===== src/rtl/floor_request_scheduler_if.sv =====
// Request/target bus between keypad decoder, floor_request_scheduler and motion controller.
// The scheduler connects on the slave modport; the requester/observer side uses master.
interface floor_request_scheduler_if #(
    parameter int NUM_FLOORS = 4
);
    localparam int FLOOR_W = $clog2(NUM_FLOORS);

    logic                  req_valid;
    logic [FLOOR_W-1:0]    req_floor;
    logic [FLOOR_W-1:0]    cur_floor;
    logic                  arrive;
    logic [NUM_FLOORS-1:0] pending;
    logic [FLOOR_W-1:0]    target_floor;
    logic                  target_valid;
    logic                  dir_up;
    logic                  dir_down;

    modport master (
        output req_valid, req_floor, cur_floor, arrive,
        input  pending, target_floor, target_valid, dir_up, dir_down
    );

    modport slave (
        input  req_valid, req_floor, cur_floor, arrive,
        output pending, target_floor, target_valid, dir_up, dir_down
    );
endinterface


===== src/rtl/floor_request_scheduler.sv =====
// Per-floor request latches plus a SCAN-ordered UP/DOWN/IDLE direction FSM
// that picks the next floor for the car motion controller.
//
// state   | meaning
// --------+---------------------------------------------------------
// ST_IDLE | no direction committed; only a request at cur_floor is served
// ST_UP   | moving up, target is the lowest pending floor above the car
// ST_DOWN | moving down, target is the highest pending floor below the car
module floor_request_scheduler #(
    parameter int NUM_FLOORS = 4
) (
    input logic                     Clock,
    input logic                     Reset,
    floor_request_scheduler_if.slave bus
);
    localparam int FLOOR_W = $clog2(NUM_FLOORS);

    typedef enum logic [1:0] {
        ST_IDLE = 2'd0,
        ST_UP   = 2'd1,
        ST_DOWN = 2'd2
    } state_t;

    state_t                state_q, state_d;
    logic [NUM_FLOORS-1:0] pending_q, pending_d;
    logic                  dir_up_q, dir_down_q;

    logic                  above, below, here;
    logic [FLOOR_W-1:0]    up_tgt, down_tgt;
    logic                  up_found, down_found;
    logic [FLOOR_W-1:0]    target_floor;
    logic                  target_valid;

    // Clear wins over set so a request for the floor being serviced is dropped.
    always_comb begin
        pending_d = pending_q;
        for (int i = 0; i < NUM_FLOORS; i++) begin
            if (bus.arrive && (bus.cur_floor == FLOOR_W'(i))) begin
                pending_d[i] = 1'b0;
            end else if (bus.req_valid && (bus.req_floor == FLOOR_W'(i))) begin
                pending_d[i] = 1'b1;
            end
        end
    end

    // Ascending loop, last hit wins: highest below. Descending: lowest above.
    always_comb begin
        above      = 1'b0;
        below      = 1'b0;
        here       = 1'b0;
        down_found = 1'b0;
        down_tgt   = '0;
        for (int i = 0; i < NUM_FLOORS; i++) begin
            if (pending_q[i]) begin
                if (FLOOR_W'(i) > bus.cur_floor) above = 1'b1;
                if (FLOOR_W'(i) == bus.cur_floor) here = 1'b1;
                if (FLOOR_W'(i) < bus.cur_floor) begin
                    below      = 1'b1;
                    down_found = 1'b1;
                    down_tgt   = FLOOR_W'(i);
                end
            end
        end
        up_found = 1'b0;
        up_tgt   = '0;
        for (int i = NUM_FLOORS - 1; i >= 0; i--) begin
            if (pending_q[i] && (FLOOR_W'(i) > bus.cur_floor)) begin
                up_found = 1'b1;
                up_tgt   = FLOOR_W'(i);
            end
        end
    end

    always_comb begin
        state_d = state_q;
        case (state_q)
            ST_IDLE: state_d = above ? ST_UP : (below ? ST_DOWN : ST_IDLE);
            ST_UP:   state_d = above ? ST_UP : (below ? ST_DOWN : ST_IDLE);
            ST_DOWN: state_d = below ? ST_DOWN : (above ? ST_UP : ST_IDLE);
            default: state_d = ST_IDLE;
        endcase
    end

    always_ff @(posedge Clock) begin
        if (Reset) begin
            pending_q  <= '0;
            state_q    <= ST_IDLE;
            dir_up_q   <= 1'b0;
            dir_down_q <= 1'b0;
        end else begin
            pending_q  <= pending_d;
            state_q    <= state_d;
            dir_up_q   <= (state_d == ST_UP);
            dir_down_q <= (state_d == ST_DOWN);
        end
    end

    // A request at the current floor always stops the car first.
    always_comb begin
        target_floor = bus.cur_floor;
        target_valid = 1'b0;
        if (here) begin
            target_valid = 1'b1;
        end else begin
            case (state_q)
                ST_UP: begin
                    target_valid = up_found;
                    if (up_found) target_floor = up_tgt;
                end
                ST_DOWN: begin
                    target_valid = down_found;
                    if (down_found) target_floor = down_tgt;
                end
                default: target_valid = 1'b0;
            endcase
        end
    end

    assign bus.pending      = pending_q;
    assign bus.target_floor = target_floor;
    assign bus.target_valid = target_valid;
    assign bus.dir_up       = dir_up_q;
    assign bus.dir_down     = dir_down_q;
endmodule


===== src/flat_wrapper.sv =====
// flat-port wrapper written by rule: the top's interface ports become plain ports
module floor_request_scheduler_flat 
#(
    parameter int NUM_FLOORS = 4
)
  (Clock, Reset, bus_req_valid, bus_req_floor, bus_cur_floor, bus_arrive, bus_pending, bus_target_floor, bus_target_valid, bus_dir_up, bus_dir_down);
  floor_request_scheduler_if #(.NUM_FLOORS(NUM_FLOORS)) bus_i ();
  input logic Clock;
  input logic Reset;
  input wire logic [$bits(bus_i.req_valid)-1:0] bus_req_valid;
  input wire logic [$bits(bus_i.req_floor)-1:0] bus_req_floor;
  input wire logic [$bits(bus_i.cur_floor)-1:0] bus_cur_floor;
  input wire logic [$bits(bus_i.arrive)-1:0] bus_arrive;
  output wire logic [$bits(bus_i.pending)-1:0] bus_pending;
  output wire logic [$bits(bus_i.target_floor)-1:0] bus_target_floor;
  output wire logic [$bits(bus_i.target_valid)-1:0] bus_target_valid;
  output wire logic [$bits(bus_i.dir_up)-1:0] bus_dir_up;
  output wire logic [$bits(bus_i.dir_down)-1:0] bus_dir_down;
  assign bus_i.req_valid = bus_req_valid;
  assign bus_i.req_floor = bus_req_floor;
  assign bus_i.cur_floor = bus_cur_floor;
  assign bus_i.arrive = bus_arrive;
  assign bus_pending = bus_i.pending;
  assign bus_target_floor = bus_i.target_floor;
  assign bus_target_valid = bus_i.target_valid;
  assign bus_dir_up = bus_i.dir_up;
  assign bus_dir_down = bus_i.dir_down;
  floor_request_scheduler #(.NUM_FLOORS(NUM_FLOORS)) u_core (.Clock(Clock), .Reset(Reset), .bus(bus_i));
endmodule

===== config.mk =====
export PLATFORM = asap7
export DESIGN_NAME = floor_request_scheduler_flat
export DESIGN_NICKNAME = d
export VERILOG_FILES = /design/src/rtl/floor_request_scheduler_if.sv /design/src/rtl/floor_request_scheduler.sv /design/src/flat_wrapper.sv
export SDC_FILE = /design/constraint.sdc
export NUM_CORES = 1
export LEC_CHECK = 0
export BUFFER_PORTS_ARGS = -buffer_cell BUFx2_ASAP7_75t_R
export CORE_ASPECT_RATIO = 1.1
export CORE_UTILIZATION = 35
export CORNER = TC
export CTS_CLUSTER_DIAMETER = 40
export DETAILED_ROUTE_END_ITERATION = 6
export PLACE_DENSITY = 0.58
export SYNTH_ARGS = -nofsm -noshare
export SYNTH_HDL_FRONTEND = slang
export SYNTH_SLANG_ARGS = --single-unit

===== constraint.sdc =====
# times in ps, capacitances in fF
create_clock -name Clock -period 180 [get_ports Clock]
set_input_delay 9 -clock Clock [delete_from_list [all_inputs] [get_ports Clock]]
set_output_delay 9 -clock Clock [all_outputs]
set_load 2 [all_outputs]

# After elaboration in Yosys (flattened, before gate mapping)

Index checks and enable logic that the tools add are counted.

Bits in registers: 8
Bits in latches: 0
Memory bits (writable): 0
ROM bits: 0
Memories kept: 0

$add $sub $neg: 0
$mul: 0
Divide/modulo/power cells: 0
Order comparisons: 6
Equality and inequality tests: 13
Shift operators: 0
Muxes and demuxes: 41
Bitwise operators: 0
Reductions and logical operators: 19

Operator list:

| cell                 | number |
|---|---|
| $mux W1              | 26 |
| $mux W2              | 12 |
| $eq A2 B2 Y1 const B | 6 |
| $logic_and A1 B1 Y1  | 11 |
| $reduce_or A2 Y1     | 5 |
| $eq A2 B1 Y1 const B | 4 |
| $pmux W2 S2          | 2 |
| $logic_not A2 Y1     | 3 |
| $eq A2 B2 Y1 const A | 2 |
| $gt A2 B2 Y1 const A | 2 |
| $lt A1 B2 Y1 const A | 2 |
| $eq A1 B2 Y1 const A | 1 |
| $gt A1 B2 Y1 const A | 1 |
| $lt A2 B2 Y1 const A | 1 |
| $pmux W1 S2          | 1 |

# Longest topological paths before layout

Gate-level depths: netlist (run 1).

Word-level depth: 11
Mapped depth: 6
Depth with buffers taken out: 4

# Worst setup path after synthesis (run 1)

OpenSTA, ideal clock, no wires.

Path kind: flip-flop to output port
Start: register u_core.pending_q[1] (netlist: u_core.bus.pending[1])
End: output port bus_target_floor[0]
Arrival: 195.2 ps
Path slack: -24.2 ps
Cell stages (with the launch flop): 5
Buffers on the path: 0
Cells stage by stage: DFFHQNx1 > NOR2x1 > OR3x1 > AO33x2 > AO21x2

Cells in the longest elaborated chain, start to end: 6
Elaborated cells between the ends (all ways): 18

RTL lines:

| element                                | line                                                          | source |
|---|---|---|
| start, declared                        | floor_request_scheduler.sv:25                                 | `logic [NUM_FLOORS-1:0] pending_q, pending_d;` |
| start signal, assigned                 | floor_request_scheduler.sv:91                                 | `pending_q <= pending_d;` |
| $mux W2 or $mux W1 (tied branches)     | floor_request_scheduler.sv:54                                 | `if (pending_q[i]) begin` |
| $mux W2, or another cell as far along  | floor_request_scheduler.sv:57                                 | `if (FLOOR_W'(i) < bus.cur_floor) begin` |
| $mux W2 or $mux W1 (tied branches)     | floor_request_scheduler.sv:54                                 |  |
| $mux W2 or $mux W1 (tied branches)     | floor_request_scheduler.sv:112, floor_request_scheduler.sv:56 |  |
| $pmux W2 S2 or $mux W1 (tied branches) | floor_request_scheduler.sv:105, floor_request_scheduler.sv:54 |  |
| $mux W2 (*)                            | floor_request_scheduler.sv:102                                | `if (here) begin` |
| end, declared                          | flat_wrapper.sv:15                                            | `output wire logic [$bits(bus_i.target_floor)-1:0] bus_target_floor;` |

Every way passes the cells marked *; elsewhere a longest branch is shown, timed or not.

# Final worst setup path (run 1)

Start: register u_core.pending_q[2] (netlist: u_core.bus.pending[2])
End: output port bus_target_floor[1]

Cells in the longest elaborated chain, start to end: 6
Elaborated cells between the ends (all ways): 14

RTL lines:

| element                                          | line                           | source |
|---|---|---|
| $logic_and A1 B1 Y1                              | floor_request_scheduler.sv:67  | `if (pending_q[i] && (FLOOR_W'(i) > bus.cur_floor)) begin` |
| $mux W2 or $mux W1 (tied branches) (2 in series) | floor_request_scheduler.sv:67  |  |
| $mux W2                                          | floor_request_scheduler.sv:108 | `if (up_found) target_floor = up_tgt;` |
| $pmux W2 S2                                      | floor_request_scheduler.sv:105 | `case (state_q)` |
| $mux W2 (*)                                      | floor_request_scheduler.sv:102 |  |

Marked as above.

==> impl_results.html, run 1 <==
<table>
<tr><th>Metric</th><th>Value</th></tr>
<tr><th colspan="2">Synthesis</th></tr>
<tr><td>Share of the yosys chip area belonging to registers</td><td>0.212</td></tr>
<tr><td>Compound-Gate Fraction of Synth Area</td><td>0.380</td></tr>
<tr><td>Dominant combinational cell family by area after synthesis</td><td>compound AO/OA/AOI/OAI gates</td></tr>
<tr><td>Most frequent cells after synthesis</td><td>11 x INVx1_ASAP7_75t_R, 7 x OR3x1_ASAP7_75t_R, 6 x DFFHQNx1_ASAP7_75t_R, 6 x OA211x2_ASAP7_75t_R, 6 x OA21x2_ASAP7_75t_R</td></tr>
<tr><td>Distinct cell type count of the synthesized netlist</td><td>25</td></tr>
<tr><td>Dominant cell type by area after synthesis</td><td>DFFHQNx1_ASAP7_75t_R</td></tr>
<tr><td>Leading cell type by number of instances after synthesis</td><td>INVx1_ASAP7_75t_R</td></tr>
<tr><td>Fraction of synthesized cell area taken by the top area cell type</td><td>0.212</td></tr>
<tr><td>Leading register cell type out of synthesis</td><td>DFFHQNx1_ASAP7_75t_R</td></tr>
<tr><td>Average size of a mapped cell</td><td>about 0.11 um2</td></tr>
<tr><td>Number of warnings printed during yosys synthesis</td><td>1</td></tr>
<tr><td>Post-Synthesis Net Count</td><td>80</td></tr>
<tr><td>Dominant cells by area after synthesis</td><td>DFFHQNx1_ASAP7_75t_R 21%, OA211x2_ASAP7_75t_R 8.5%, OA21x2_ASAP7_75t_R 7.4%, OR3x1_ASAP7_75t_R 7.4%, INVx1_ASAP7_75t_R 5.8%</td></tr>
<tr><td>Post-synthesis share of cell area spent on and, or, nand and nor gates</td><td>0.223</td></tr>
<tr><td>Xor/xnor cell area share of the yosys netlist</td><td>0.0194</td></tr>
<tr><td>Post-synthesis async set-or-reset flop share</td><td>0</td></tr>
<tr><td>Synthesized area</td><td>8.25 um2</td></tr>
<tr><td>Number of flip-flops and latches in the synthesized netlist</td><td>6</td></tr>
<tr><td>Share of synthesized cell area in full adder, half adder and majority cells</td><td>0</td></tr>
<tr><td>Count of mapped cells out of synthesis</td><td>between 70 and 80</td></tr>
<tr><th colspan="2">Placed design</th></tr>
<tr><td>Sum of net half-perimeters after detailed placement</td><td>149 um</td></tr>
<tr><td>Weighted congestion reported at the end of routability-driven placement</td><td>between 0.4 and 0.5</td></tr>
<tr><td>Minimum setup slack after placement</td><td>-31.4 ps</td></tr>
<tr><td>Number of input and output port buffers inserted</td><td>16</td></tr>
<tr><th colspan="2">Routing</th></tr>
<tr><td>DRT Wirelength</td><td>between 150 and 200 um</td></tr>
<tr><td>Average via count per standard cell</td><td>5.11</td></tr>
<tr><td>Number of remaining DRC errors</td><td>0</td></tr>
<tr><td>Final antenna-violating net count</td><td>0</td></tr>
<tr><td>Wirelength per Cell</td><td>1.16 um</td></tr>
<tr><td>Initial detailed-routing violation count</td><td>18</td></tr>
<tr><td>First-pass DRT Iterations</td><td>3</td></tr>
<tr><td>Routed via count</td><td>756</td></tr>
<tr><th colspan="2">Global route</th></tr>
<tr><td>Wire length of the first global-routing pass</td><td>between 200 and 300 um</td></tr>
<tr><td>Congestion Overflow GR</td><td>0</td></tr>
<tr><td>Via count of the first global-routing pass</td><td>724</td></tr>
<tr><td>Pin count of the biggest net entering global routing</td><td>11</td></tr>
<tr><td>Total GRT Usage</td><td>0.0493</td></tr>
<tr><th colspan="2">Timing</th></tr>
<tr><td>Maximum clock skew at final layout</td><td>0.158 ps</td></tr>
<tr><td>Tightest slew margin relative to the limit</td><td>0.844</td></tr>
<tr><td>Setup repair after global routing missed its margin</td><td>true</td></tr>
<tr><td>Worst hold margin</td><td>around 3.6 ps</td></tr>
<tr><td>Final Critical Period</td><td>roughly 250 ps</td></tr>
<tr><td>Final clock period utilization by the worst path</td><td>1.38</td></tr>
<tr><td>Total negative setup slack</td><td>-235 ps</td></tr>
<tr><td>Number of failing hold endpoints at the final stage</td><td>0</td></tr>
<tr><td>Slew of the pin with the lowest slew margin</td><td>49.9 ps</td></tr>
<tr><td>Final setup violating endpoints</td><td>6</td></tr>
<tr><td>FMAX</td><td>about 4000 MHz</td></tr>
<tr><td>Final WS setup</td><td>-69.2 ps</td></tr>
<tr><td>Final Slew Violations</td><td>0</td></tr>
<tr><th colspan="2">Clocking</th></tr>
<tr><td>Number of buffers between clock root and the deepest sink</td><td>2</td></tr>
<tr><td>H-tree Lvls</td><td>1</td></tr>
<tr><td>Clock tree from TritonCTS</td><td>built</td></tr>
<tr><td>Clock root buffer master</td><td>BUFx2_ASAP7_75t_R</td></tr>
<tr><td>Clock-pin transition on the worst setup and hold timing paths</td><td>approximately 15 ps</td></tr>
<tr><td>Count of clock tree sinks</td><td>6</td></tr>
<tr><td>Clock latency at the later pin of the worst-skew pair</td><td>between 30 and 40 ps</td></tr>
<tr><td>Cts bufs inserted</td><td>3</td></tr>
<tr><th colspan="2">Power</th></tr>
<tr><td>Max IR drop VDD</td><td>around 5.9 mV</td></tr>
<tr><td>Static leakage</td><td>approximately 0.012 uW</td></tr>
<tr><td>Cell Pwr Density</td><td>between 10000 and 15000 nW/um2</td></tr>
<tr><th colspan="2">Floorplan</th></tr>
<tr><td>Initial core utilization</td><td>0.370</td></tr>
<tr><td>Die Area</td><td>around 47 um2</td></tr>
<tr><td>Horizontal extent of the die</td><td>6.63 um</td></tr>
<tr><td># IOs</td><td>17</td></tr>
<tr><td>DIE HEIGHT</td><td>slightly above 7 um</td></tr>
<tr><td>Count of standard-cell rows</td><td>18</td></tr>
<tr><td>Core area</td><td>between 20 and 25 um2</td></tr>
<tr><th colspan="2">Final layout</th></tr>
<tr><td>Ant diodes</td><td>0</td></tr>
<tr><td>Number of fillers in the final layout</td><td>144</td></tr>
<tr><td>Net count of the finished layout</td><td>approximately 120</td></tr>
<tr><td>Area grow syn2layout</td><td>48.8%</td></tr>
<tr><td>Share of final-layout standard cells stronger than drive strength 1</td><td>0.607</td></tr>
<tr><th colspan="2">Critical path</th></tr>
<tr><td>Startpoint type of the worst setup path</td><td>flip-flop</td></tr>
<tr><td>Worst endpoint required time</td><td>roughly 170 ps</td></tr>
<tr><td>Kind of critical path</td><td>reg2out</td></tr>
<tr><td>Data arrival time of the critical path</td><td>approximately 240 ps</td></tr>
<tr><td>Maximum cell stage delay along the critical path</td><td>slightly below 70 ps</td></tr>
<tr><td>Worst-path fanout max</td><td>5</td></tr>
<tr><td>Nature of the critical path endpoint</td><td>output port</td></tr>
<tr><td>CP Cell Sequence</td><td>NAND2x1 -&gt; OA211x2 -&gt; OA21x2 -&gt; AO221x2 -&gt; BUFx3</td></tr>
<tr><td>Slowest library cell on the worst path</td><td>DFFHQNx1_ASAP7_75t_R</td></tr>
<tr><th colspan="2">Run status</th></tr>
<tr><td>Violations in the final reports</td><td>setup timing</td></tr>
<tr><td>Result of the run</td><td>complete, but fails checks</td></tr>
<tr><th colspan="2">Job</th></tr>
<tr><td>Count of maximum capacitance violations</td><td>0</td></tr>
<tr><th colspan="2">Min path</th></tr>
<tr><td>Hold crit path type</td><td>in2reg</td></tr>
</table>
==> final timing paths <==
kind	depth (start not counted)	start	slack [ps]	end
max	5	u_core.bus.pending[2]$_SDFFE_PP0P_	-69	bus_target_floor[1]
min	3	Reset	4	u_core.bus.pending[2]$_SDFFE_PP0P_
max reg2reg	6	u_core.bus.pending[2]$_SDFFE_PP0P_	-20	u_core.bus.dir_up$_SDFF_PP0_
min reg2reg	1	u_core.state_q[1]$_SDFF_PP0_	87	u_core.bus.dir_up$_SDFF_PP0_
==> worst max-delay path: cells and delay by family, from the launching register on <==
kind / cells / cell delay (ps)
AOI/OAI and AO/OA: 3 / 101
DFF: 1 / 69
buffers and inverters: 1 / 20
and+or+nand+nor: 1 / 13
==> cells in the final DEF (no fill, tap or decap) <==
| master | count |
|---|---|
| BUFx3_ASAP7_75t_R | 26 |
| BUFx2_ASAP7_75t_R | 17 |
| INVx1_ASAP7_75t_R | 11 |
| OR3x1_ASAP7_75t_R | 7 |
| OA211x2_ASAP7_75t_R | 6 |
| OA21x2_ASAP7_75t_R | 6 |
| DFFHQNx1_ASAP7_75t_R | 5 |
| NAND2x1_ASAP7_75t_R | 4 |
| NOR2x1_ASAP7_75t_R | 4 |
| AND2x2_ASAP7_75t_R | 3 |
| AO21x1_ASAP7_75t_R | 3 |
| INVx2_ASAP7_75t_R | 2 |
| AO221x1_ASAP7_75t_R | 2 |
| AOI21x1_ASAP7_75t_R | 2 |
| AND3x1_ASAP7_75t_R | 2 |
| INVx3_ASAP7_75t_R | 1 |
| AO22x1_ASAP7_75t_R | 1 |
| AO33x2_ASAP7_75t_R | 1 |
| XNOR2x2_ASAP7_75t_R | 1 |
| AO21x2_ASAP7_75t_R | 1 |
| OAI21x1_ASAP7_75t_R | 1 |
| OR2x2_ASAP7_75t_R | 1 |
| AO221x2_ASAP7_75t_R | 1 |
| AOI221x1_ASAP7_75t_R | 1 |
| AOI211x1_ASAP7_75t_R | 1 |
| BUFx6f_ASAP7_75t_R | 1 |
| DFFHQNx2_ASAP7_75t_R | 1 |
==> registers in the layout, indices dropped and copies added (netlist names) <==
name                cells
u_core.state_q          1
u_core.bus.dir_up       1
u_core.bus.pending      4
==> report_power, final <==
part	internal [uW]	switching, uW	total [uW]
clock network	22.3	14.9	37.2
logic	29.4	21.6	51.1
registers	42.5	2.63	45.2
total	94.2	39.2	133
==> final cells by class <==
| cell class | count | area [um2] | area share |
|---|---|---|---|
| sequential | 6 | 1.76 | 0.144 |
| multi-input combinational | 48 | 5.13 | 0.418 |
| tap | 36 | 1.05 | 0.0855 |
| timing repair buffer | 40 | 3.37 | 0.274 |
| clock buffer | 4 | 0.292 | 0.0238 |
| inverter | 14 | 0.671 | 0.0546 |
==> cell families (layout without fill, tap and decap cells) <==
| kind of cell | Yosys count | count (layout) |
|---|---|---|
| AOI/OAI and AO/OA | 26 | 26 |
| xor gates and xnor gates | 1 | 1 |
| buffers and inverters | 18 | 58 |
| DFF | 6 | 6 |
| and+or+nand+nor | 21 | 21 |
==> metal layers <==
layer,track usage,wire length [um],vias to the layer above
M7,0,0,-
M6,0,0,0
M5,0.0119,4,0
M4,0.0313,17,7
M3,0.102,86,33
M2,0.0953,63,385
M1,-,-,331
==> per-stage QoR <==
stage                     cells  power, uW  instance area, um2  utilization
after floorplan              72       78.4                8.27            -
after global placement      142       95.5                11.7        0.525
after detailed placement    142       95.5                11.7        0.525
after CTS                   148        135                12.3        0.550
after global routing        148        139                12.3        0.550
final                       148        133                12.3        0.550
==> timing repair <==
item / CTS / global route
hold endpoints to repair: 2 / 0
setup buffers: 2 / 1
setup endpoints to repair: 6 / 6
pin swaps: 7 / 5
resized for setup: 5 / 0
hold buffers: 1 / 0
(Power assumes the default switching activity.)
==> run 2, diff against run 1 <==
==> constraint.sdc (replaced) <==
# times in ps, capacitances in fF
create_clock -name Clock -period 180 [get_ports Clock]
set_input_delay 36 -clock Clock [delete_from_list [all_inputs] [get_ports Clock]]
set_output_delay 36 -clock Clock [all_outputs]
set_load 2 [all_outputs]
==> impl_results.html, run 2 (synthesized netlist as in run 1, its figures left out) <==
<table>
<tr><th>Metric</th><th>Value</th></tr>
<tr><th colspan="2">Timing</th></tr>
<tr><td>Maximum clock skew at final layout</td><td>slightly below 4 ps</td></tr>
<tr><td>Final setup violating endpoints</td><td>10</td></tr>
<tr><td>Slew of the pin with the lowest slew margin</td><td>between 40 and 50 ps</td></tr>
<tr><td>Number of failing hold endpoints at the final stage</td><td>0</td></tr>
<tr><td>Final clock period utilization by the worst path</td><td>1.56</td></tr>
<tr><td>Setup repair after global routing missed its margin</td><td>true</td></tr>
<tr><td>Final Critical Period</td><td>~280 ps</td></tr>
<tr><td>FMAX</td><td>between 3000 and 4000 MHz</td></tr>
<tr><td>Final Slew Violations</td><td>0</td></tr>
<tr><td>Final WS setup</td><td>-100 ps</td></tr>
<tr><td>Tightest slew margin relative to the limit</td><td>0.864</td></tr>
<tr><th colspan="2">Floorplan</th></tr>
<tr><td>DIE HEIGHT</td><td>between 7 and 8 um</td></tr>
<tr><td>Count of standard-cell rows</td><td>18</td></tr>
<tr><td>Core area</td><td>~22 um2</td></tr>
<tr><td># IOs</td><td>17</td></tr>
<tr><td>Initial core utilization</td><td>0.370</td></tr>
<tr><td>Die Area</td><td>roughly 47 um2</td></tr>
<tr><td>Horizontal extent of the die</td><td>6.63 um</td></tr>
<tr><th colspan="2">Critical path</th></tr>
<tr><td>Depth of the worst register-to-register path</td><td>6</td></tr>
<tr><td>R2r setup slk</td><td>-28 ps</td></tr>
<tr><td>Worst endpoint required time</td><td>around 140 ps</td></tr>
<tr><td>Data arrival time of the critical path</td><td>approximately 240 ps</td></tr>
<tr><td>Nature of the critical path endpoint</td><td>output port</td></tr>
<tr><td>Startpoint type of the worst setup path</td><td>flip-flop</td></tr>
<tr><td>Launching point of the worst reg2reg path</td><td>u_core.bus.pending[2]$_SDFFE_PP0P_</td></tr>
<tr><td>Worst-path fanout max</td><td>7</td></tr>
<tr><td>Worst reg2reg endpoint</td><td>u_core.bus.dir_up$_SDFF_PP0_</td></tr>
<tr><td>Kind of critical path</td><td>reg2out</td></tr>
<tr><th colspan="2">Global route</th></tr>
<tr><td>Wire length of the first global-routing pass</td><td>323 um</td></tr>
<tr><td>Congestion Overflow GR</td><td>0</td></tr>
<tr><td>Pin count of the biggest net entering global routing</td><td>10</td></tr>
<tr><td>Total GRT Usage</td><td>0.0538</td></tr>
<tr><td>Via count of the first global-routing pass</td><td>approximately 800</td></tr>
<tr><th colspan="2">Clocking</th></tr>
<tr><td>Clock tree from TritonCTS</td><td>built</td></tr>
<tr><td>Clock latency at the later pin of the worst-skew pair</td><td>roughly 38 ps</td></tr>
<tr><td>Number of buffers between clock root and the deepest sink</td><td>2</td></tr>
<tr><td>H-tree Lvls</td><td>1</td></tr>
<tr><td>Cts bufs inserted</td><td>3</td></tr>
<tr><td>Clock root buffer master</td><td>BUFx2_ASAP7_75t_R</td></tr>
<tr><td>Clock-pin transition on the worst setup and hold timing paths</td><td>18 ps</td></tr>
<tr><td>Count of clock tree sinks</td><td>6</td></tr>
<tr><th colspan="2">Min path</th></tr>
<tr><td>Capture endpoint of the worst hold path</td><td>u_core.bus.pending[2]$_SDFFE_PP0P_</td></tr>
<tr><td>Number of stages on the worst hold path</td><td>2</td></tr>
<tr><td>Worst Min Path Start</td><td>Reset</td></tr>
<tr><td>Hold crit path type</td><td>in2reg</td></tr>
<tr><th colspan="2">Final layout</th></tr>
<tr><td>Area grow syn2layout</td><td>62.0%</td></tr>
<tr><td>Ant diodes</td><td>0</td></tr>
<tr><td>Flip-flop count of the largest register, all copies and words added</td><td>4</td></tr>
<tr><td>Share of final-layout standard cells stronger than drive strength 1</td><td>0.636</td></tr>
<tr><td>Net count of the finished layout</td><td>127</td></tr>
<tr><td>Final design area excluding fillers</td><td>approximately 13 um2</td></tr>
<tr><td>Commonest non-fill, non-tap cell in the layout</td><td>BUFx3_ASAP7_75t_R</td></tr>
<tr><td>Most frequent cells in the layout</td><td>30 x BUFx3_ASAP7_75t_R, 11 x INVx1_ASAP7_75t_R, 11 x BUFx2_ASAP7_75t_R</td></tr>
<tr><th colspan="2">Routing</th></tr>
<tr><td>Wirelength per Cell</td><td>1.19 um</td></tr>
<tr><td>Final antenna-violating net count</td><td>0</td></tr>
<tr><td>DRT Wirelength</td><td>183 um</td></tr>
<tr><td>First-pass DRT Iterations</td><td>2</td></tr>
<tr><td>Routed via count</td><td>~820</td></tr>
<tr><td>Average via count per standard cell</td><td>approximately 5.3</td></tr>
<tr><td>Number of remaining DRC errors</td><td>0</td></tr>
<tr><td>Initial detailed-routing violation count</td><td>10</td></tr>
<tr><th colspan="2">Run status</th></tr>
<tr><td>Violations in the final reports</td><td>setup timing</td></tr>
<tr><td>Result of the run</td><td>complete, but fails checks</td></tr>
<tr><th colspan="2">Placed design</th></tr>
<tr><td>Number of input and output port buffers inserted</td><td>16</td></tr>
<tr><td>Weighted congestion reported at the end of routability-driven placement</td><td>roughly 0.49</td></tr>
<tr><td>Sum of net half-perimeters after detailed placement</td><td>152 um</td></tr>
<tr><td>Placed cell area</td><td>approximately 12 um2</td></tr>
<tr><td>Minimum setup slack after placement</td><td>-62.3 ps</td></tr>
<tr><th colspan="2">Power</th></tr>
<tr><td>Max IR drop VDD</td><td>3.70 mV</td></tr>
<tr><td>Cell Pwr Density</td><td>around 11000 nW/um2</td></tr>
<tr><td>Static leakage</td><td>roughly 0.015 uW</td></tr>
<tr><th colspan="2">Job</th></tr>
<tr><td>Count of maximum capacitance violations</td><td>0</td></tr>
</table>
==> run 2: what timing repair did <==
| action | 4_1_cts | 5_1_grt |
|---|---|---|
| pin swaps | 8 | 4 |
| endpoints found under the setup margin | 11 | 11 |
| hold buffers | 0 | 0 |
| resized for setup | 17 | 3 |
| gates cloned | 0 | 0 |
| setup buffers | 6 | 5 |
==> run 2: worst max path at each step <==
stage                                                   from                  end  slack, ps  cells after the start
after CTS                 u_core.bus.pending[2]$_SDFFE_PP0P_  bus_target_floor[1]       -100                      5
after floorplan           u_core.bus.pending[1]$_SDFFE_PP0P_  bus_target_floor[1]        -41                      4
after global placement    u_core.bus.pending[1]$_SDFFE_PP0P_  bus_target_floor[0]        -62                      5
after detailed placement  u_core.bus.pending[1]$_SDFFE_PP0P_  bus_target_floor[0]        -62                      5
final                     u_core.bus.pending[2]$_SDFFE_PP0P_  bus_target_floor[1]       -100                      5
after global routing      u_core.bus.pending[2]$_SDFFE_PP0P_  bus_target_floor[1]       -105                      5
==> run 2: cell type report <==
| type | count | area (um2) |
|---|---|---|
| flip-flops and latches | 6 | 1.78 |
| well taps | 36 | 1.05 |
| repair buffers | 46 | 4.45 |
| clock buffers | 4 | 0.292 |
| multi-input cells | 48 | 5.13 |
| inverters | 14 | 0.671 |
| fillers | 135 | 8.94 |
==> run 2: report_power, final <==
part	internal, uW	total (uW)	switching (uW)
sequential	42.5	45.2	2.67
clock	22.3	39.8	17.4
combinational	35.0	58.0	22.9
total	99.9	143	43.0
==> run 2: through the flow <==
step / utilization / cells / hold slack, ps / setup TNS (ps) / total power (uW)
global route: 0.599 / 154 / 13.2 / -486 / 147
detailed placement: 0.529 / 143 / 57.4 / -233 / 96.0
CTS: 0.582 / 151 / 13.8 / -412 / 141
floorplan: - / 72 / 34.1 / -119 / 78.4
finish: 0.599 / 154 / 11.6 / -427 / 143
global placement: 0.529 / 143 / 57.5 / -229 / 95.9
==> run 2: critical path, stage by stage (launching register included) <==
cell	delay, ps
DFFHQNx2_ASAP7_75t_R	73
NAND2x1_ASAP7_75t_R	11
OA211x2_ASAP7_75t_R	40
OA21x2_ASAP7_75t_R	26
AO221x2_ASAP7_75t_R	35
BUFx3_ASAP7_75t_R	20
==> run 2: layer usage <==
layer	GRT usage	vias to the layer above	routed length [um]
M2	0.104	429	65
M7	0	-	0
M3	0.112	41	92
M6	0	0	0
M5	0.0219	0	7
M4	0.0248	9	18
M1	-	343	-
==> run 3, diff against run 2 <==
==> constraint.sdc (replaced) <==
# times in ps, capacitances in fF
create_clock -name Clock -period 180 [get_ports Clock]
set_input_delay 36 -clock Clock [delete_from_list [all_inputs] [get_ports Clock]]
set_output_delay 36 -clock Clock [all_outputs]
set_load 1 [all_outputs]
==> impl_results.html, run 3 (synthesized netlist as in run 1, its figures left out) <==
<table>
<tr><th>Metric</th><th>Value</th></tr>
<tr><th colspan="2">Global route</th></tr>
<tr><td>Wire length of the first global-routing pass</td><td>between 300 and 400 um</td></tr>
<tr><td>Via count of the first global-routing pass</td><td>760</td></tr>
<tr><td>Pin count of the biggest net entering global routing</td><td>10</td></tr>
<tr><td>Congestion Overflow GR</td><td>0</td></tr>
<tr><td>Total GRT Usage</td><td>0.0531</td></tr>
<tr><th colspan="2">Placed design</th></tr>
<tr><td>Number of input and output port buffers inserted</td><td>16</td></tr>
<tr><td>Sum of net half-perimeters after detailed placement</td><td>between 150 and 200 um</td></tr>
<tr><td>Weighted congestion reported at the end of routability-driven placement</td><td>roughly 0.49</td></tr>
<tr><td>Placed cell area</td><td>11.9 um2</td></tr>
<tr><th colspan="2">Routing</th></tr>
<tr><td>Highest signal layer in the routed design</td><td>M5</td></tr>
<tr><td>Number of remaining DRC errors</td><td>0</td></tr>
<tr><td>First-pass DRT Iterations</td><td>2</td></tr>
<tr><td>Average via count per standard cell</td><td>roughly 5.2</td></tr>
<tr><td>Final antenna-violating net count</td><td>0</td></tr>
<tr><td>DRT Wirelength</td><td>between 150 and 200 um</td></tr>
<tr><td>Initial detailed-routing violation count</td><td>14</td></tr>
<tr><td>Routed via count</td><td>between 700 and 800</td></tr>
<tr><td>Length of routed wiring on M2</td><td>about 66 um</td></tr>
<tr><td>Routed wl M3</td><td>just over 90 um</td></tr>
<tr><td>M4 WL post-DR</td><td>around 18 um</td></tr>
<tr><td>Wirelength per Cell</td><td>around 1.2 um</td></tr>
<tr><th colspan="2">Clocking</th></tr>
<tr><td>Clock-pin transition on the worst setup and hold timing paths</td><td>about 15 ps</td></tr>
<tr><td>Number of buffers added to fix hold violations after cts</td><td>0</td></tr>
<tr><td>H-tree Lvls</td><td>1</td></tr>
<tr><td>Clock latency at the later pin of the worst-skew pair</td><td>roughly 36 ps</td></tr>
<tr><td>Count of clock tree sinks</td><td>6</td></tr>
<tr><td>Number of buffers between clock root and the deepest sink</td><td>2</td></tr>
<tr><td>Cts bufs inserted</td><td>3</td></tr>
<tr><td>Clock tree from TritonCTS</td><td>built</td></tr>
<tr><td>Clock root buffer master</td><td>BUFx2_ASAP7_75t_R</td></tr>
<tr><th colspan="2">Critical path</th></tr>
<tr><td>Data arrival time of the critical path</td><td>~240 ps</td></tr>
<tr><td>Worst endpoint required time</td><td>between 100 and 150 ps</td></tr>
<tr><td>Nature of the critical path endpoint</td><td>output port</td></tr>
<tr><td>Worst-path fanout max</td><td>5</td></tr>
<tr><td>Startpoint type of the worst setup path</td><td>flip-flop</td></tr>
<tr><td>Kind of critical path</td><td>reg2out</td></tr>
<tr><th colspan="2">Timing</th></tr>
<tr><td>Slew of the pin with the lowest slew margin</td><td>around 52 ps</td></tr>
<tr><td>Maximum clock skew at final layout</td><td>roughly 0.87 ps</td></tr>
<tr><td>Total negative setup slack</td><td>-350 ps</td></tr>
<tr><td>Setup repair after global routing missed its margin</td><td>true</td></tr>
<tr><td>Tightest slew margin relative to the limit</td><td>0.837</td></tr>
<tr><td>Number of failing hold endpoints at the final stage</td><td>0</td></tr>
<tr><td>Final Slew Violations</td><td>0</td></tr>
<tr><td>Final WS setup</td><td>-96.9 ps</td></tr>
<tr><td>Final Critical Period</td><td>~280 ps</td></tr>
<tr><td>Final setup violating endpoints</td><td>10</td></tr>
<tr><td>Worst hold margin</td><td>15.8 ps</td></tr>
<tr><td>Final clock period utilization by the worst path</td><td>1.54</td></tr>
<tr><td>FMAX</td><td>between 3000 and 4000 MHz</td></tr>
<tr><th colspan="2">Power</th></tr>
<tr><td>Cell Pwr Density</td><td>roughly 11000 nW/um2</td></tr>
<tr><td>Static leakage</td><td>~0.014 uW</td></tr>
<tr><td>Max IR drop VDD</td><td>5.19 mV</td></tr>
<tr><th colspan="2">Final layout</th></tr>
<tr><td>Final design area excluding fillers</td><td>between 10 and 15 um2</td></tr>
<tr><td>Ant diodes</td><td>0</td></tr>
<tr><td>Register Area</td><td>around 1.8 um2</td></tr>
<tr><td>Total area of multi-input combinational cells</td><td>slightly above 5 um2</td></tr>
<tr><td>Net count of the finished layout</td><td>approximately 120</td></tr>
<tr><td>Flip-flop count of the largest register, all copies and words added</td><td>4</td></tr>
<tr><td>Share of final-layout standard cells stronger than drive strength 1</td><td>0.614</td></tr>
<tr><td>Number of fillers in the final layout</td><td>142</td></tr>
<tr><td>Commonest non-fill, non-tap cell in the layout</td><td>BUFx3_ASAP7_75t_R</td></tr>
<tr><td>Most frequent cells in the layout</td><td>30 x BUFx3_ASAP7_75t_R, 11 x INVx1_ASAP7_75t_R, 11 x BUFx2_ASAP7_75t_R</td></tr>
<tr><td>Area grow syn2layout</td><td>54.8%</td></tr>
<tr><th colspan="2">Run status</th></tr>
<tr><td>Result of the run</td><td>complete, but fails checks</td></tr>
<tr><td>Violations in the final reports</td><td>setup timing</td></tr>
<tr><th colspan="2">Floorplan</th></tr>
<tr><td>Horizontal extent of the die</td><td>between 6 and 7 um</td></tr>
<tr><td>Core area</td><td>22.3 um2</td></tr>
<tr><td>Initial core utilization</td><td>0.370</td></tr>
<tr><td>DIE HEIGHT</td><td>7.09 um</td></tr>
<tr><td>Count of standard-cell rows</td><td>18</td></tr>
<tr><td># IOs</td><td>17</td></tr>
<tr><td>Die Area</td><td>around 47 um2</td></tr>
<tr><th colspan="2">Min path</th></tr>
<tr><td>Hold crit path type</td><td>in2reg</td></tr>
<tr><th colspan="2">Job</th></tr>
<tr><td>Count of maximum capacitance violations</td><td>0</td></tr>
</table>
## run 3: cell count changes in the layout (fill, tap and decap cells not counted), sizes merged
cell	delta
BUF	-4
## run 3: final timing paths
kind / start / slack (ps) / to / cells after the start
setup / recovery: u_core.bus.pending[2]$_SDFFE_PP0P_ / -97 / bus_target_floor[1] / 5
hold reg to reg: u_core.state_q[1]$_SDFF_PP0_ / 84 / u_core.bus.dir_up$_SDFF_PP0_ / 1
setup reg to reg: u_core.bus.pending[2]$_SDFFE_PP0P_ / -18 / u_core.bus.dir_up$_SDFF_PP0_ / 6
hold / removal: Reset / 16 / u_core.bus.pending[2]$_SDFFE_PP0P_ / 2
## run 3: metrics by stage
step	setup slack, ps	cells	power (uW)	util
6_report	-96.9	150	136	0.573
5_1_grt	-103	150	142	0.573
4_1_cts	-97.5	149	136	0.563
3_5_place_dp	-55.6	143	95.0	0.531
3_3_place_gp	-55.7	143	94.7	0.531
2_1_floorplan	-37.0	72	76.8	-
## run 3: area by class of cell
type | count | share of cell area
Multi-Input combinational cell | 48 | 0.402
Timing Repair Buffer | 42 | 0.303
Clock buffer | 4 | 0.0228
Sequential cell | 6 | 0.138
Inverter | 14 | 0.0525
Tap cell | 36 | 0.0822
## run 3: routing by layer
| metal | GRT usage | vias to the layer above |
|---|---|---|
| M1 | - | 335 |
| M2 | 0.0989 | 404 |
| M3 | 0.108 | 39 |
| M4 | 0.0358 | 9 |
| M5 | 0.0183 | 0 |
| M6 | 0 | 0 |
| M7 | 0 | - |
## run 3: worst max-delay path, cell delays in order (launching register included)
cell and delay (ps):
DFFHQNx1_ASAP7_75t_R 70, NAND2x1_ASAP7_75t_R 13, OA211x2_ASAP7_75t_R 41, OA21x2_ASAP7_75t_R 26, AO221x2_ASAP7_75t_R 35, BUFx3_ASAP7_75t_R 18
## run 3: timing repair
item,4_1_cts,5_1_grt
setup buffers,3,3
resized for setup,11,2
pin swaps,3,1
setup endpoints to repair,11,11
## run 3: report_power, final
group	switching [uW]	internal (uW)	total, uW
combinational	20.8	32.2	53.0
sequential	2.50	42.5	45.0
clock	16.2	22.3	38.4
